[src/rtl/micro_waves_pkg.sv]
// Shared types and reset constants for the microwave input conditioner.
// Optional INPUT_SYNC_EN adds a 2-flop synchronizer in front of all debouncers.
package micro_waves_pkg;

    localparam int KEY_W               = 10;
    localparam int CODE_W              = 4;
    localparam int RAW_W               = KEY_W + 4;
    localparam int DEBOUNCE_CYCLES_DEF = 16;

    typedef enum logic [1:0] {
        IDLE,
        DEBOUNCE,
        HELD,
        RELEASE
    } key_state_t;

    localparam logic [KEY_W-1:0]  KEYBOARD_RST = '0;
    localparam logic [CODE_W-1:0] KEY_CODE_RST = '0;
    localparam logic              BTN_RST      = 1'b1;
    localparam logic              DOOR_RST     = 1'b0;

    // Raw bundle order: {door, clearn, stopn, startn, keypad}
    localparam logic [RAW_W-1:0] RAW_RST =
        {DOOR_RST, BTN_RST, BTN_RST, BTN_RST, KEYBOARD_RST};

    function automatic logic is_onehot(input logic [KEY_W-1:0] v);
        return (v != '0) && ((v & (v - KEY_W'(1))) == '0);
    endfunction

    function automatic logic [CODE_W-1:0] key_index(input logic [KEY_W-1:0] v);
        logic [CODE_W-1:0] idx;
        idx = '0;
        for (int i = 0; i < KEY_W; i++) begin
            if (v[i]) idx = CODE_W'(i);
        end
        return idx;
    endfunction

endpackage

[src/rtl/micro_waves_debounce_bit.sv]
// Single-bit debouncer: output follows the input only after
// DEBOUNCE_CYCLES consecutive differing samples.
module micro_waves_debounce_bit
    import micro_waves_pkg::*;
#(
    parameter int   DEBOUNCE_CYCLES = DEBOUNCE_CYCLES_DEF,
    parameter logic RST_VAL         = 1'b0
) (
    input  logic clk,
    input  logic reset,
    input  logic sample,
    output logic level
);

    localparam int            CW   = $clog2(DEBOUNCE_CYCLES + 1);
    localparam logic [CW-1:0] LAST = CW'(DEBOUNCE_CYCLES - 1);

    logic [CW-1:0] cnt;

    always_ff @(posedge clk) begin
        if (reset) begin
            level <= RST_VAL;
            cnt   <= '0;
        end else if (sample == level) begin
            cnt <= '0;
        end else if (cnt == LAST) begin
            level <= sample;
            cnt   <= '0;
        end else if (cnt != '1) begin
            cnt <= cnt + CW'(1);
        end
    end

endmodule

[src/rtl/micro_waves_input_conditioner.sv]
// Keypad and button conditioner for the microwave controller.
// Define INPUT_SYNC_EN to insert a 2-flop synchronizer on every raw input.
module micro_waves_input_conditioner
    import micro_waves_pkg::*;
#(
    parameter int DEBOUNCE_CYCLES = DEBOUNCE_CYCLES_DEF
) (
    input  logic              clk,
    input  logic              reset,
    input  logic [KEY_W-1:0]  keypad_raw,
    input  logic              startn_raw,
    input  logic              stopn_raw,
    input  logic              clearn_raw,
    input  logic              door_closed_raw,
    output logic [KEY_W-1:0]  keyboard,
    output logic [CODE_W-1:0] key_code,
    output logic              key_valid,
    output logic              key_pulse,
    output logic              startn,
    output logic              stopn,
    output logic              clearn,
    output logic              door_closed
);

    localparam int            CW   = $clog2(DEBOUNCE_CYCLES + 1);
    localparam logic [CW-1:0] LAST = CW'(DEBOUNCE_CYCLES - 1);

    logic [RAW_W-1:0] raw_vec;
    logic [RAW_W-1:0] smp;
    logic [KEY_W-1:0] s;

    assign raw_vec = {door_closed_raw, clearn_raw, stopn_raw,
                      startn_raw, keypad_raw};

`ifdef INPUT_SYNC_EN
    logic [RAW_W-1:0] sync_q1;
    logic [RAW_W-1:0] sync_q2;

    always_ff @(posedge clk) begin
        if (reset) begin
            sync_q1 <= RAW_RST;
            sync_q2 <= RAW_RST;
        end else begin
            sync_q1 <= raw_vec;
            sync_q2 <= sync_q1;
        end
    end

    assign smp = sync_q2;
`else
    assign smp = raw_vec;
`endif

    assign s = smp[KEY_W-1:0];

    key_state_t        state, state_n;
    logic [CW-1:0]     cnt, cnt_n, cnt_inc;
    logic [KEY_W-1:0]  cand, cand_n;
    logic [KEY_W-1:0]  kb_n;
    logic [CODE_W-1:0] code_n;
    logic              valid_n;
    logic              pulse_n;

    assign cnt_inc = (cnt == '1) ? cnt : cnt + CW'(1);

    always_ff @(posedge clk) begin
        if (reset) begin
            state     <= IDLE;
            cnt       <= '0;
            cand      <= '0;
            keyboard  <= KEYBOARD_RST;
            key_code  <= KEY_CODE_RST;
            key_valid <= 1'b0;
            key_pulse <= 1'b0;
        end else begin
            state     <= state_n;
            cnt       <= cnt_n;
            cand      <= cand_n;
            keyboard  <= kb_n;
            key_code  <= code_n;
            key_valid <= valid_n;
            key_pulse <= pulse_n;
        end
    end

    always_comb begin
        state_n = state;
        cnt_n   = cnt;
        cand_n  = cand;
        kb_n    = keyboard;
        code_n  = key_code;
        valid_n = key_valid;
        pulse_n = 1'b0;
        unique case (state)
            IDLE: begin
                if (is_onehot(s)) begin
                    cand_n  = s;
                    cnt_n   = CW'(1);
                    state_n = DEBOUNCE;
                end
            end
            DEBOUNCE: begin
                if (s != cand) begin
                    state_n = IDLE;
                    cnt_n   = '0;
                end else if (cnt == LAST) begin
                    state_n = HELD;
                    cnt_n   = '0;
                    kb_n    = cand;
                    code_n  = key_index(cand);
                    valid_n = 1'b1;
                    pulse_n = 1'b1;
                end else begin
                    cnt_n = cnt_inc;
                end
            end
            HELD: begin
                if (s != cand) begin
                    state_n = RELEASE;
                    cnt_n   = CW'(1);
                end
            end
            RELEASE: begin
                // Returning to the held key is a bounce, not a new press.
                if (s == '0) begin
                    if (cnt == LAST) begin
                        state_n = IDLE;
                        cnt_n   = '0;
                        kb_n    = KEYBOARD_RST;
                        code_n  = KEY_CODE_RST;
                        valid_n = 1'b0;
                    end else begin
                        cnt_n = cnt_inc;
                    end
                end else if (s == cand) begin
                    state_n = HELD;
                    cnt_n   = '0;
                end else begin
                    cnt_n = CW'(1);
                end
            end
            default: begin
                state_n = IDLE;
                cnt_n   = '0;
            end
        endcase
    end

    micro_waves_debounce_bit #(
        .DEBOUNCE_CYCLES(DEBOUNCE_CYCLES),
        .RST_VAL        (BTN_RST)
    ) u_db_start (
        .clk   (clk),
        .reset (reset),
        .sample(smp[KEY_W]),
        .level (startn)
    );

    micro_waves_debounce_bit #(
        .DEBOUNCE_CYCLES(DEBOUNCE_CYCLES),
        .RST_VAL        (BTN_RST)
    ) u_db_stop (
        .clk   (clk),
        .reset (reset),
        .sample(smp[KEY_W+1]),
        .level (stopn)
    );

    micro_waves_debounce_bit #(
        .DEBOUNCE_CYCLES(DEBOUNCE_CYCLES),
        .RST_VAL        (BTN_RST)
    ) u_db_clear (
        .clk   (clk),
        .reset (reset),
        .sample(smp[KEY_W+2]),
        .level (clearn)
    );

    micro_waves_debounce_bit #(
        .DEBOUNCE_CYCLES(DEBOUNCE_CYCLES),
        .RST_VAL        (DOOR_RST)
    ) u_db_door (
        .clk   (clk),
        .reset (reset),
        .sample(smp[KEY_W+3]),
        .level (door_closed)
    );

endmodule

[config.mk]
export PLATFORM = ihp-sg13g2
export DESIGN_NAME = micro_waves_input_conditioner
export DESIGN_NICKNAME = d
export VERILOG_FILES = /design/src/rtl/micro_waves_pkg.sv /design/src/rtl/micro_waves_debounce_bit.sv /design/src/rtl/micro_waves_input_conditioner.sv
export SDC_FILE = /design/constraint.sdc
export NUM_CORES = 1
export LEC_CHECK = 0
export ABC_AREA = 0
export BUFFER_PORTS_ARGS = -buffer_cell sg13g2_buf_4
export CAP_MARGIN = 20
export CORE_MARGIN = 18
export CORE_UTILIZATION = 40
export CTS_CLUSTER_DIAMETER = 150
export CTS_CLUSTER_SIZE = 7
export DETAILED_ROUTE_END_ITERATION = 8
export HOLD_SLACK_MARGIN = 0.03
export MAX_ROUTING_LAYER = Metal4
export SYNTH_ARGS = -nofsm -noshare
export SYNTH_HDL_FRONTEND = slang
export SYNTH_SLANG_ARGS = --single-unit
[constraint.sdc]
create_clock -name clk -period 1.3 [get_ports clk]
set_input_delay 0.065 -clock clk [delete_from_list [all_inputs] [get_ports clk]]
set_output_delay 0.065 -clock clk [all_outputs]
set_load 0.005 [all_outputs]
== Word-level counts from Yosys, hierarchy flattened ==
Cells that the tools add are included.

* Output and inout port bits: 20
* Word-level logic and storage cells: 115
* Flip-flop bits (word level): 57
* Input bits: 16

* $add $sub $neg: 6
* Equal/unequal tests: 28
* Bitwise gates (word level): 6
* Mux-type cells: 41
* Reductions and logical operators: 19

{| class="wikitable"
|+ Operators by type and width
! kind !! count
|-
| 4-bit 2-to-1 mux || 12
|-
| 10-bit 2-to-1 mux || 4
|-
| 5-bit 2-to-1 mux || 6
|-
| 5-bit by 1-bit adder with 5-bit output (second input constant) || 5
|-
| 5-bit by 4-bit == test with 1-bit output (second input constant) || 5
|-
| 10-bit zero test || 2
|-
| 5-bit != test (second input constant) || 4
|-
| 10-bit case mux with 2 select lines || 1
|-
| 5-bit case mux with 4 select lines || 1
|-
| 3-bit OR reduction || 5
|-
| 2-bit 2-to-1 mux || 7
|-
| 2-bit != test (second input constant) || 6
|-
| 2-bit AND reduction || 6
|-
| 10-bit AND || 1
|-
| 10-bit == test || 1
|-
| 10-bit != test || 1
|-
| 5-bit AND reduction || 2
|-
| 10-bit nonzero test || 1
|-
| 10-bit by 1-bit subtractor with 10-bit output (second input constant) || 1
|-
| 3-bit != test (second input constant) || 3
|-
| 2-bit case mux with 4 select lines || 1
|-
| 4-bit case mux with 2 select lines || 1
|-
| 1-bit 2-to-1 mux || 7
|-
| 5-bit == test (second input constant) || 1
|-
| 8 further kinds || 16
|}

== Depth between registers and ports, before layout ==
Gate-level depths: netlist of run 1.

* Depth after elaboration: 12
* Depth in mapped cells: 7
* Mapped depth without buffers: 6

== By module ==
Synthesis of run 1 repeated with hierarchy kept, for this count alone.

* Cells, all modules: 333
* Area, all modules: 5448.4 µm²

{| class="wikitable"
|+ Modules (own cells, without submodules)
! module !! cells an instance !! times used !! area an instance (µm²) !! sequential area each (µm²)
|-
| micro_waves_input_conditioner || 217 || 1 || 3394.5 || 1616.6
|-
| micro_waves_debounce_bit || 29 || 4 || 513.5 || 293.9
|}

== Least setup slack after synthesis of run 1 ==
OpenSTA, ideal clock, no wires.

* Path type: reg-to-reg
* Start point: register cand[4]
* End point: register keyboard[6]
* Path buffers: 1
* Setup time: 117 ps
* Path slack: 13 ps
* Cell stages (with the launch flop): 8
* Clock period less this slack: 1287 ps
* Data required time: 1183 ps
* Data arrival time: 1170 ps
* Cell sequence: dfrbpq_1 -> xnor2_1 -> nand4_1 -> nor3_2 -> and2_1 -> nor2b_1 -> buf_2 -> a21o_1

* Word-level cells in the longest chain between the ends: 3

{| class="wikitable"
|+ RTL lines
! what !! line !! source
|-
| start, declared || micro_waves_input_conditioner.sv:58 || <nowiki>logic [KEY_W-1:0] cand, cand_n;</nowiki>
|-
| start signal, assigned || micro_waves_input_conditioner.sv:78 || <nowiki>cand <= cand_n;</nowiki>
|-
| 10-bit != test || micro_waves_input_conditioner.sv:103 || <nowiki>if (s != cand) begin</nowiki>
|-
| 2-bit != test (no line) || - ||
|-
| 5-bit AND reduction (no line) || - ||
|-
| end signal, assigned || micro_waves_input_conditioner.sv:79 || <nowiki>keyboard <= kb_n;</nowiki>
|-
| end, declared || micro_waves_input_conditioner.sv:15 || <nowiki>output logic [KEY_W-1:0] keyboard,</nowiki>
|}

No other way between the ends.
A chain may end at the register's enable or synchronous reset.

== Final worst setup path of run 1 ==
* Start point: register cand[8]
* End point: register keyboard[3]

Same word-level chain as after synthesis.

==> results of run 1 <==
[worst min-delay path by stage]
stage                     slack, ps  cells past startpoint               to       startpoint
final                            60                      3           cnt[0]            reset
after global routing             40                      3      keyboard[9]            reset
after CTS                        40                      4          cand[8]    keypad_raw[8]
after detailed placement        250                      3  u_db_door.level  door_closed_raw
after global placement          240                      3  u_db_door.level  door_closed_raw
after floorplan                 170                      2          cand[0]    keypad_raw[0]
[logic make-up (layout without fill, tap and decap cells)]
kind of cell / count (synthesis) / in the layout / synth area share
AND/OR/NAND/NOR: 152 / 152 / 0.262
AO/OA/AOI/OAI: 69 / 69 / 0.130
flip-flops: 57 / 57 / 0.521
buffers and inverters: 28 / 146 / 0.0318
XOR/XNOR: 14 / 14 / 0.0379
multiplexers: 5 / 5 / 0.0169
other: 1 / 57 / 0.00135
[final cells by class]
cell class	instances	area, um^2	share of cell area
Clock buffer	17	392	0.0528
Inverter	19	103	0.0139
Tie cell	57	414	0.0557
Clock inverter	7	38.1	0.00513
Timing Repair Buffer	103	1250	0.168
Multi-Input combinational cell	240	2430	0.328
Sequential cell	57	2800	0.377
[cell usage after synthesis]
cell type,count
nor2b_1,5
nand3b_1,1
nand4_1,6
nor4_2,3
a21oi_1,34
or2_1,3
or4_1,5
dfrbpq_1,57
xnor2_1,10
nand3_1,15
a22oi_1,1
a21o_1,10
buf_2,1
nand2b_1,18
nor3_1,19
xor2_1,4
or3_2,1
nor4_1,5
nand2_1,24
and2_1,15
buf_1,8
o21ai_1,18
or3_1,1
a21oi_2,1
nor2_1,27
and3_1,1
and4_1,1
mux2_1,5
inv_1,19
tiehi,1
a221oi_1,5
nor3_2,1
nand2_2,1
[stage by stage]
stage | hold WS (ps) | power, uW | setup WS [ps] | TNS (ps) | area, um^2
floorplan | 171 | 2470 | 13.1 | 0 | 5770
global placement | 242 | 2540 | -18.4 | -25.7 | 6620
detailed placement | 249 | 2540 | -26.6 | -184 | 6620
CTS | 36.0 | 4050 | 9.58 | 0 | 7300
global route | 36.5 | 4170 | -97.1 | -959 | 7430
finish | 55.1 | 4020 | 11.6 | 0 | 7430
[power groups by stage]
stage | Combinational [uW] | Sequential [uW] | Clock [uW]
after global routing | 190 | 2380 | 1590
after detailed placement | 133 | 2410 | 0
after floorplan | 69.2 | 2410 | 0
after global placement | 133 | 2410 | 0
final | 171 | 2380 | 1470
after CTS | 159 | 2380 | 1510
[registers in the layout, summed over array words and instances (netlist names), 2 cells and up]
register and flops:
cand 10, keyboard 10, cnt 5, u_db_clear.cnt 5, u_db_door.cnt 5, u_db_start.cnt 5, u_db_stop.cnt 5, key_code 4
state 2
[worst max-delay path, stage by stage (launching register included)]
cell and delay (ps):
dfrbpq_1 190, xnor2_1 100, nand4_1 170, nor3_2 130, buf_2 130, a221oi_1 130, buf_4 130, and2_1 80
a21o_1 100
[repair_timing]
action                                  CTS  global route
endpoints found under the hold margin    32             1
setup buffers                             2             5
hold buffers                             13             1
resized for setup                         2            15
endpoints found under the setup margin    9            29
pin swaps                                 2            14
[metal layers]
metal,vias up,global-route usage,wire length [um]
Metal5,-,-,0
Metal3,21,0.0956,4230
Metal4,0,0,62
Metal1,1463,-,-
Metal2,1135,0.146,5140
==> metrics.txt, run 1 <==
most common cell after layout, fill and taps aside=tiehi; clock root buffer=buf_4; power share of the combinational group=0.043; clock skew=between 10 and 15 ps; final number of setup-violating endpoints=0; total CTS buffers=17; RSZ-0062 raised after global routing=true; failing checks=fanout limit; capture instance of the worst register-to-register path=keyboard[3]; final-report max-slew violation count=0; max-fanout violation count=1; starting utilization of the core area=0.411; final core area utilization=0.569; number of library cell types mapped by synthesis=33; Synth area leaders=dfrbpq_1 (52%), a21oi_1 (5.8%), nor2_1 (3.7%); die span in y=roughly 150 um; total inserted antenna cells=0; DP HPWL=~7300 um; number of max-cap violations=0; Mean Syn Cell Area=between 15 and 20 um^2; share of the synthesized area in the top cell type=0.521; number of cells produced by synthesis=approximately 330; switching share of power=0.154; internal cell power=around 3400 uW; number of detailed-route iterations in the first pass=4; CTS tree=done; remaining max-slew budget at the tightest pin=0.912; Lkg Pwr=roughly 0.39 uW; detailed router's first-iteration violation count=around 120; launch instance of the worst register-to-register path=cand[8]; share of the yosys chip area belonging to registers=0.521; most used cells in the layout excluding fill and tap cells=tiehi (57), dfrbpq_1 (54), buf_1 (42); power density relative to cell area=roughly 540 nW/um^2; clock sink count=57; num tapcells=0; cell depth of the worst flop-to-flop path=8; number of placed cells counting well taps=about 460; library cell occupying the most area in the post-synthesis netlist=dfrbpq_1; Std-Cell Rows=30; result of the run=complete, but fails checks; final net count=between 500 and 600; Worst Tran Pin Value=roughly 220 ps; Skew-Pair Late Insertion Delay=330 ps; core outline area=between 10000 and 15000 um^2; achievable frequency=776 MHz; synthesized flop and latch total=57; worst min path class=in2reg; total gr overflow=0; first-pass GRT wire length=about 16000 um; total routing resource utilization after global routing=0.0820; final period demand of the worst path=~1300 ps; Crit path arrival time=about 1500 ps; number of endpoints with negative hold slack in the final report=0; FILL cells=about 740; I/O pin count=36; number of standard cells in the layout, taps in and fillers out=500; Sw Pwr=between 600 and 700 uW; post-synthesis to final-layout area growth=38.5%; data required time of the worst path=1510 ps; antenna violations before repair=0; share of the clock period used by the worst path after layout=0.991; Max Buffers Root-to-Sink=2; buffers added on ports=35; drt drc=0; die area=23000 um^2; warnings from Yosys=1; register-to-register setup slack=10 ps; sort of element at the end of the critical path=flip-flop; clock network fraction of total power=0.365; area of the mapped netlist=5360 um^2; maximum ir drop on the vdd rail=~6.3 mV; start point of the critical path=cand[8]; category of the critical setup timing path=reg2reg; share of final-layout standard cells stronger than drive strength 1=0.160; aggregate routed wire length=9430 um; critical path capture point=keyboard[3]; width of the chip=between 150 and 200 um; part of the total power dissipated in sequential elements=0.593; gp weighted congestion=0.613; Worst setup SP type=flip-flop; pin count of the biggest net entering global routing=17; Worst-path clk slew=30 ps; routed vias=roughly 2600; worst-path fanout max=8; via count of the first global-routing pass=about 2700; Routed wire per std cell=~19 um; average via count per standard cell=about 5.2; number of antenna-violating nets in the routed design=0; H-Tree Level Count=4
(Power assumes the default switching activity.)
==> inputs of run 2 (changes only) <==
--- a/config.mk
+++ b/config.mk
@@ -8,6 +8,7 @@
 export ABC_AREA = 0
 export BUFFER_PORTS_ARGS = -buffer_cell sg13g2_buf_4
 export CAP_MARGIN = 20
+export CORE_ASPECT_RATIO = 1.4
 export CORE_MARGIN = 18
 export CORE_UTILIZATION = 40
 export CTS_CLUSTER_DIAMETER = 150
==> constraint.sdc (replaced) <==
create_clock -name clk -period 1.3 [get_ports clk]
set_input_delay 0.26 -clock clk [delete_from_list [all_inputs] [get_ports clk]]
set_output_delay 0.26 -clock clk [all_outputs]
set_load 0.005 [all_outputs]
==> metrics.txt, run 2 (synthesis gave the netlist of run 1 again) <==
Std-Cell Rows=36 (+20%); most used cells in the layout excluding fill and tap cells=tiehi (57), dfrbpq_1 (53), buf_1 (52); maximum ir drop on the vdd rail=5.32 mV (-16%); die area=23200 um^2 (+0.51%); power after layout=3990 uW (-0.70%); data required time of the worst path=1510 ps (about the same); total CTS buffers=17 (unchanged); remaining max-slew budget at the tightest pin=0.925 (+0.0137); drt drc=0 (unchanged); average via count per standard cell=5.24 (about the same); final period demand of the worst path=1270 ps (-17.7 ps); num tapcells=0 (unchanged); core outline area=13300 um^2 (+1.5%); total routing resource utilization after global routing=0.0856 (+0.00365); category of the critical setup timing path=reg2reg; Lkg Pwr=0.411 uW (+4.8%); clock sink count=57 (unchanged); worst-path fanout max=8 (unchanged); clock skew=7.20 ps (-4.34 ps); total gr overflow=0 (unchanged); critical path buffer and inverter count=2 (unchanged); buffers added on ports=35 (unchanged); RSZ-0062 raised after global routing=true; Worst-path clk slew=30 ps (about the same); result of the run=complete, but fails checks; total inserted antenna cells=0 (unchanged); slowest cell on the critical path=nand4_1; clock root buffer=buf_4; share of final-layout standard cells stronger than drive strength 1=0.174 (+0.0137); Skew-Pair Late Insertion Delay=330 ps (about the same); register-to-register setup slack=30 ps (+20 ps); Worst Tran Pin Value=187 ps (-34.3 ps); die span in y=173 um (+14%); via count of the first global-routing pass=2695 (-1.6%); sort of element at the end of the critical path=flip-flop; Max Buffers Root-to-Sink=2 (unchanged); CTS tree=done; Crit path arrival time=1490 ps (about the same); failing checks=fanout limit; share of the clock period used by the worst path after layout=0.977 (-0.0136); category of cells accounting for the largest share of critical-path delay=simple AND/OR/NAND/NOR gates; worst min path class=in2reg; achievable frequency=787 MHz (+1.4%); max-fanout violation count=1 (unchanged); detailed router's first-iteration violation count=115 (-6.5%); gp weighted congestion=0.642 (+4.8%); final number of setup-violating endpoints=0 (unchanged); starting utilization of the core area=0.404 (-0.00607); number of detailed-route iterations in the first pass=4 (unchanged); count of hold buffers inserted by post-cts repair=0 (-13); I/O pin count=36 (unchanged); most common cell after layout, fill and taps aside=tiehi; registers with the highest flip-flop counts=cand (10), keyboard (10); CP cell instances=xnor2_1, nand4_1, nor3_2, buf_1, a221oi_1, buf_4, and2_1, a21o_1; final core area utilization=0.547 (-0.0217); antenna violations before repair=0 (unchanged); post-synthesis to final-layout area growth=35.2%; power density relative to cell area=551 nW/um^2 (+1.7%); final-report max-slew violation count=0 (unchanged); pin count of the biggest net entering global routing=17 (unchanged); final net count=512 (+0.20%); number of antenna-violating nets in the routed design=0 (unchanged); DP HPWL=7670 um (+5.6%); number of endpoints with negative hold slack in the final report=0 (unchanged); width of the chip=134 um (-12%); aggregate routed wire length=9700 um (+2.8%); Setup TNS=0 ps (unchanged); number of placed cells counting well taps=469 (+3.1%); routed vias=2625 (+0.23%); Worst setup SP type=flip-flop; Routed wire per std cell=19.4 um (+2.6%); number of max-cap violations=0 (unchanged); Crit path largest cell delay=200 ps (about the same); number of standard cells in the layout, taps in and fillers out=501 (+0.20%); first-pass GRT wire length=16100 um (+2.2%); H-Tree Level Count=4 (unchanged)
==> run 2: final timing paths <==
check                    start           endpoint  depth (start not counted)
min reg2reg  u_db_clear.cnt[0]  u_db_clear.cnt[0]                          1
max                    cand[2]        keyboard[4]                          8
max reg2reg            cand[2]        keyboard[4]                          8
min                      reset             cnt[0]                          2
==> run 2: cell type report <==
type | instances | area [um^2]
clock inverters | 7 | 38.1
repair buffers | 104 | 1070
inverters | 19 | 103
flip-flops and latches | 57 | 2800
tie cells | 57 | 414
fillers | 764 | 6010
clock buffers | 17 | 392
multi-input cells | 240 | 2440
==> run 2: worst register-to-register path: stages, from the launching register on <==
cell and delay (ps):
dfrbpq_1 190, xnor2_1 100, nand4_1 200, nor3_2 190
buf_1 110, a221oi_1 90, buf_4 120, and2_1 70
a21o_1 100
==> run 2: through the flow <==
stage                     hold WS, ps  worst slack, ps  area [um^2]
after global routing             71.7            -81.9         7250
after CTS                        79.6            0.910         7180
after detailed placement          286             -228         6690
after global placement            276             -183         6690
after floorplan                   261            -57.6         5770
final                            93.0             29.3         7250
==> run 2: power breakdown <==
group	switching, uW	total, uW	internal, uW
registers	8.43	2380	2380
clock network	523	1460	941
logic	82.8	145	61.9
total	615	3990	3380
==> run 2: per-layer routing <==
metal | wire (um) | GRT usage | part of all wire
Metal5 | 0 | - | 0
Metal4 | 90 | 0 | 0.0093
Metal3 | 3690 | 0.0896 | 0.38
Metal2 | 5920 | 0.166 | 0.61
==> run 2: what timing repair did <==
action | CTS | global route
pin swaps | 3 | 18
gates resized for setup | 6 | 8
cloned | 0 | 0
setup endpoints to repair | 13 | 21
setup buffers | 4 | 4
==> inputs of run 3 (changes only) <==
--- a/config.mk
+++ b/config.mk
@@ -16,6 +16,7 @@
 export DETAILED_ROUTE_END_ITERATION = 8
 export HOLD_SLACK_MARGIN = 0.03
 export MAX_ROUTING_LAYER = Metal4
+export REMOVE_ABC_BUFFERS = 1
 export SYNTH_ARGS = -nofsm -noshare
 export SYNTH_HDL_FRONTEND = slang
 export SYNTH_SLANG_ARGS = --single-unit
==> metrics.txt, run 3 (synthesis gave the netlist of run 1 again) <==
result of the run=complete, but fails checks; failing checks=fanout limit; RSZ-0062 raised after global routing=true; I/O pin count=36 (unchanged); final-report max-slew violation count=0 (unchanged); most common cell after layout, fill and taps aside=tiehi; Skew-Pair Late Insertion Delay=340 ps (about the same); number of endpoints with negative hold slack in the final report=0 (unchanged); worst-path fanout max=5 (-3); clock skew=11.1 ps (+3.87 ps); remaining max-slew budget at the tightest pin=0.912 (-0.0132); aggregate routed wire length=9990 um (+3.0%); clock sink count=57 (unchanged); gp weighted congestion=0.612 (-4.8%); num tapcells=0 (unchanged); Routed wire per std cell=20.2 um (+4.5%); registers with the highest flip-flop counts=cand (10), keyboard (10); CTS tree=done; number of placed cells counting well taps=468 (-0.21%); cell depth of the worst flop-to-flop path=8 (unchanged); category of the critical setup timing path=reg2reg; most used cells in the layout excluding fill and tap cells=tiehi (57), dfrbpq_1 (54), buf_1 (49); final period demand of the worst path=1270 ps (-5.62 ps); area of all sequential standard cells=2800 um^2 (about the same); starting utilization of the core area=0.404 (unchanged); total routing resource utilization after global routing=0.0902 (+0.00458); die area=23200 um^2 (unchanged); DP HPWL=7860 um (+2.5%); number of antenna-violating nets in the routed design=0 (unchanged); H-Tree Level Count=4 (unchanged); share of final-layout standard cells stronger than drive strength 1=0.178 (+0.00448); buffers added on ports=35 (unchanged); footprint of the multi-input gates=2460 um^2 (+0.97%); width of the chip=134 um (unchanged); Max Buffers Root-to-Sink=2 (unchanged); number of detailed-route iterations in the first pass=4 (unchanged); pin count of the biggest net entering global routing=17 (unchanged); worst min path class=in2reg; count of hold buffers inserted by post-cts repair=0 (unchanged); core outline area=13300 um^2 (unchanged); post-synthesis to final-layout area growth=35.6%; FILL cells=759 (-0.65%); Std-Cell Rows=36 (unchanged); Crit path arrival time=1480 ps (about the same); drt drc=0 (unchanged); register-to-register setup slack=30 ps (about the same); Worst-path clk slew=30 ps (about the same); total gr overflow=0 (unchanged); Setup TNS=0 ps (unchanged); hold_ws=98.6 ps (+5.58 ps); first-pass GRT wire length=16800 um (+4.4%); clock root buffer=buf_4; maximum ir drop on the vdd rail=12.5 mV (+140%); max-fanout violation count=1 (unchanged); final net count=505 (-1.4%); number of max-cap violations=0 (unchanged); sort of element at the end of the critical path=flip-flop; detailed router's first-iteration violation count=190 (+65%); antenna violations before repair=0 (unchanged); data required time of the worst path=1520 ps (about the same); Lkg Pwr=0.410 uW (-0.34%); die span in y=173 um (unchanged); final core area utilization=0.549 (+0.00164); launch instance of the worst register-to-register path=cand[9]; achievable frequency=790 MHz (+0.44%); average via count per standard cell=5.28 (+0.80%); Worst Tran Pin Value=221 ps (+33.1 ps); total inserted antenna cells=0 (unchanged); share of the clock period used by the worst path after layout=0.973 (-0.00432); Hold Startpoint=reset; endpoint of the worst hold path=cand[3]; routed vias=2609 (-0.61%); final number of setup-violating endpoints=0 (unchanged); Worst setup SP type=flip-flop; via count of the first global-routing pass=2761 (+2.4%); Min-Delay Path Depth=2 (unchanged); number of standard cells in the layout, taps in and fillers out=494 (-1.4%); capture instance of the worst register-to-register path=cnt[1]; power density relative to cell area=551 nW/um^2 (about the same); power after layout=4010 uW (+0.34%); total CTS buffers=17 (unchanged)
run 3: cell count changes in the layout (fill, tap and decap cells not counted), sizes merged:
cell  previous run  this run
buf            121       114
run 3: power breakdown:
group	internal [uW]	total [uW]	switching, uW
Sequential	2380	2380	8.73
Combinational	60.6	144	83.5
Clock	942	1480	536
run 3: how the worst max path moves through the flow:
| stage | cells after the start | slack (ps) | start | endpoint |
|---|---|---|---|---|
| final | 8 | 30 | cand[9] | cnt[1] |
| after global routing | 8 | -60 | cand[9] | cnt[1] |
| after global placement | 9 | -200 | keypad_raw[3] | keyboard[3] |
| after CTS | 7 | 20 | cand[9] | keyboard[4] |
| after floorplan | 6 | -380 | keypad_raw[1] | cand[0] |
| after detailed placement | 9 | -250 | keypad_raw[1] | cand[5] |
run 3: cell type report:
type | count | share of cell area
flip-flops and latches | 57 | 0.385
multi-input cells | 240 | 0.339
repair buffers | 97 | 0.146
tie cells | 57 | 0.0569
clock buffers | 17 | 0.0539
inverters | 19 | 0.0142
clock inverters | 7 | 0.00524
run 3: what timing repair did:
item,4_1_cts,5_1_grt
pin swaps,0,20
setup endpoints to repair,10,21
gates resized for setup,4,19
setup buffers,1,1
run 3: critical path, cell delays in order, from the launching register on:
cell and delay, ps:
dfrbpq_2 190, xnor2_1 110, nand4_1 180, nor3_2 140
buf_2 130, buf_8 80, o21ai_1 90, o21ai_1 130
and2_1 100
run 3: layer usage:
metal | wire, um | up-vias | track usage
Metal4 | 300 | 0 | 0.00296
Metal2 | 5920 | 1095 | 0.180
Metal3 | 3770 | 57 | 0.0885
Metal1 | - | 1457 | -
Metal5 | 0 | - | -
run 3: stage by stage:
stage	setup WS [ps]	instance area, um^2
6_report	34.9	7270
2_1_floorplan	-385	5700
4_1_cts	17.6	7170
5_1_grt	-61.4	7270
3_5_place_dp	-245	6710
3_3_place_gp	-197	6710
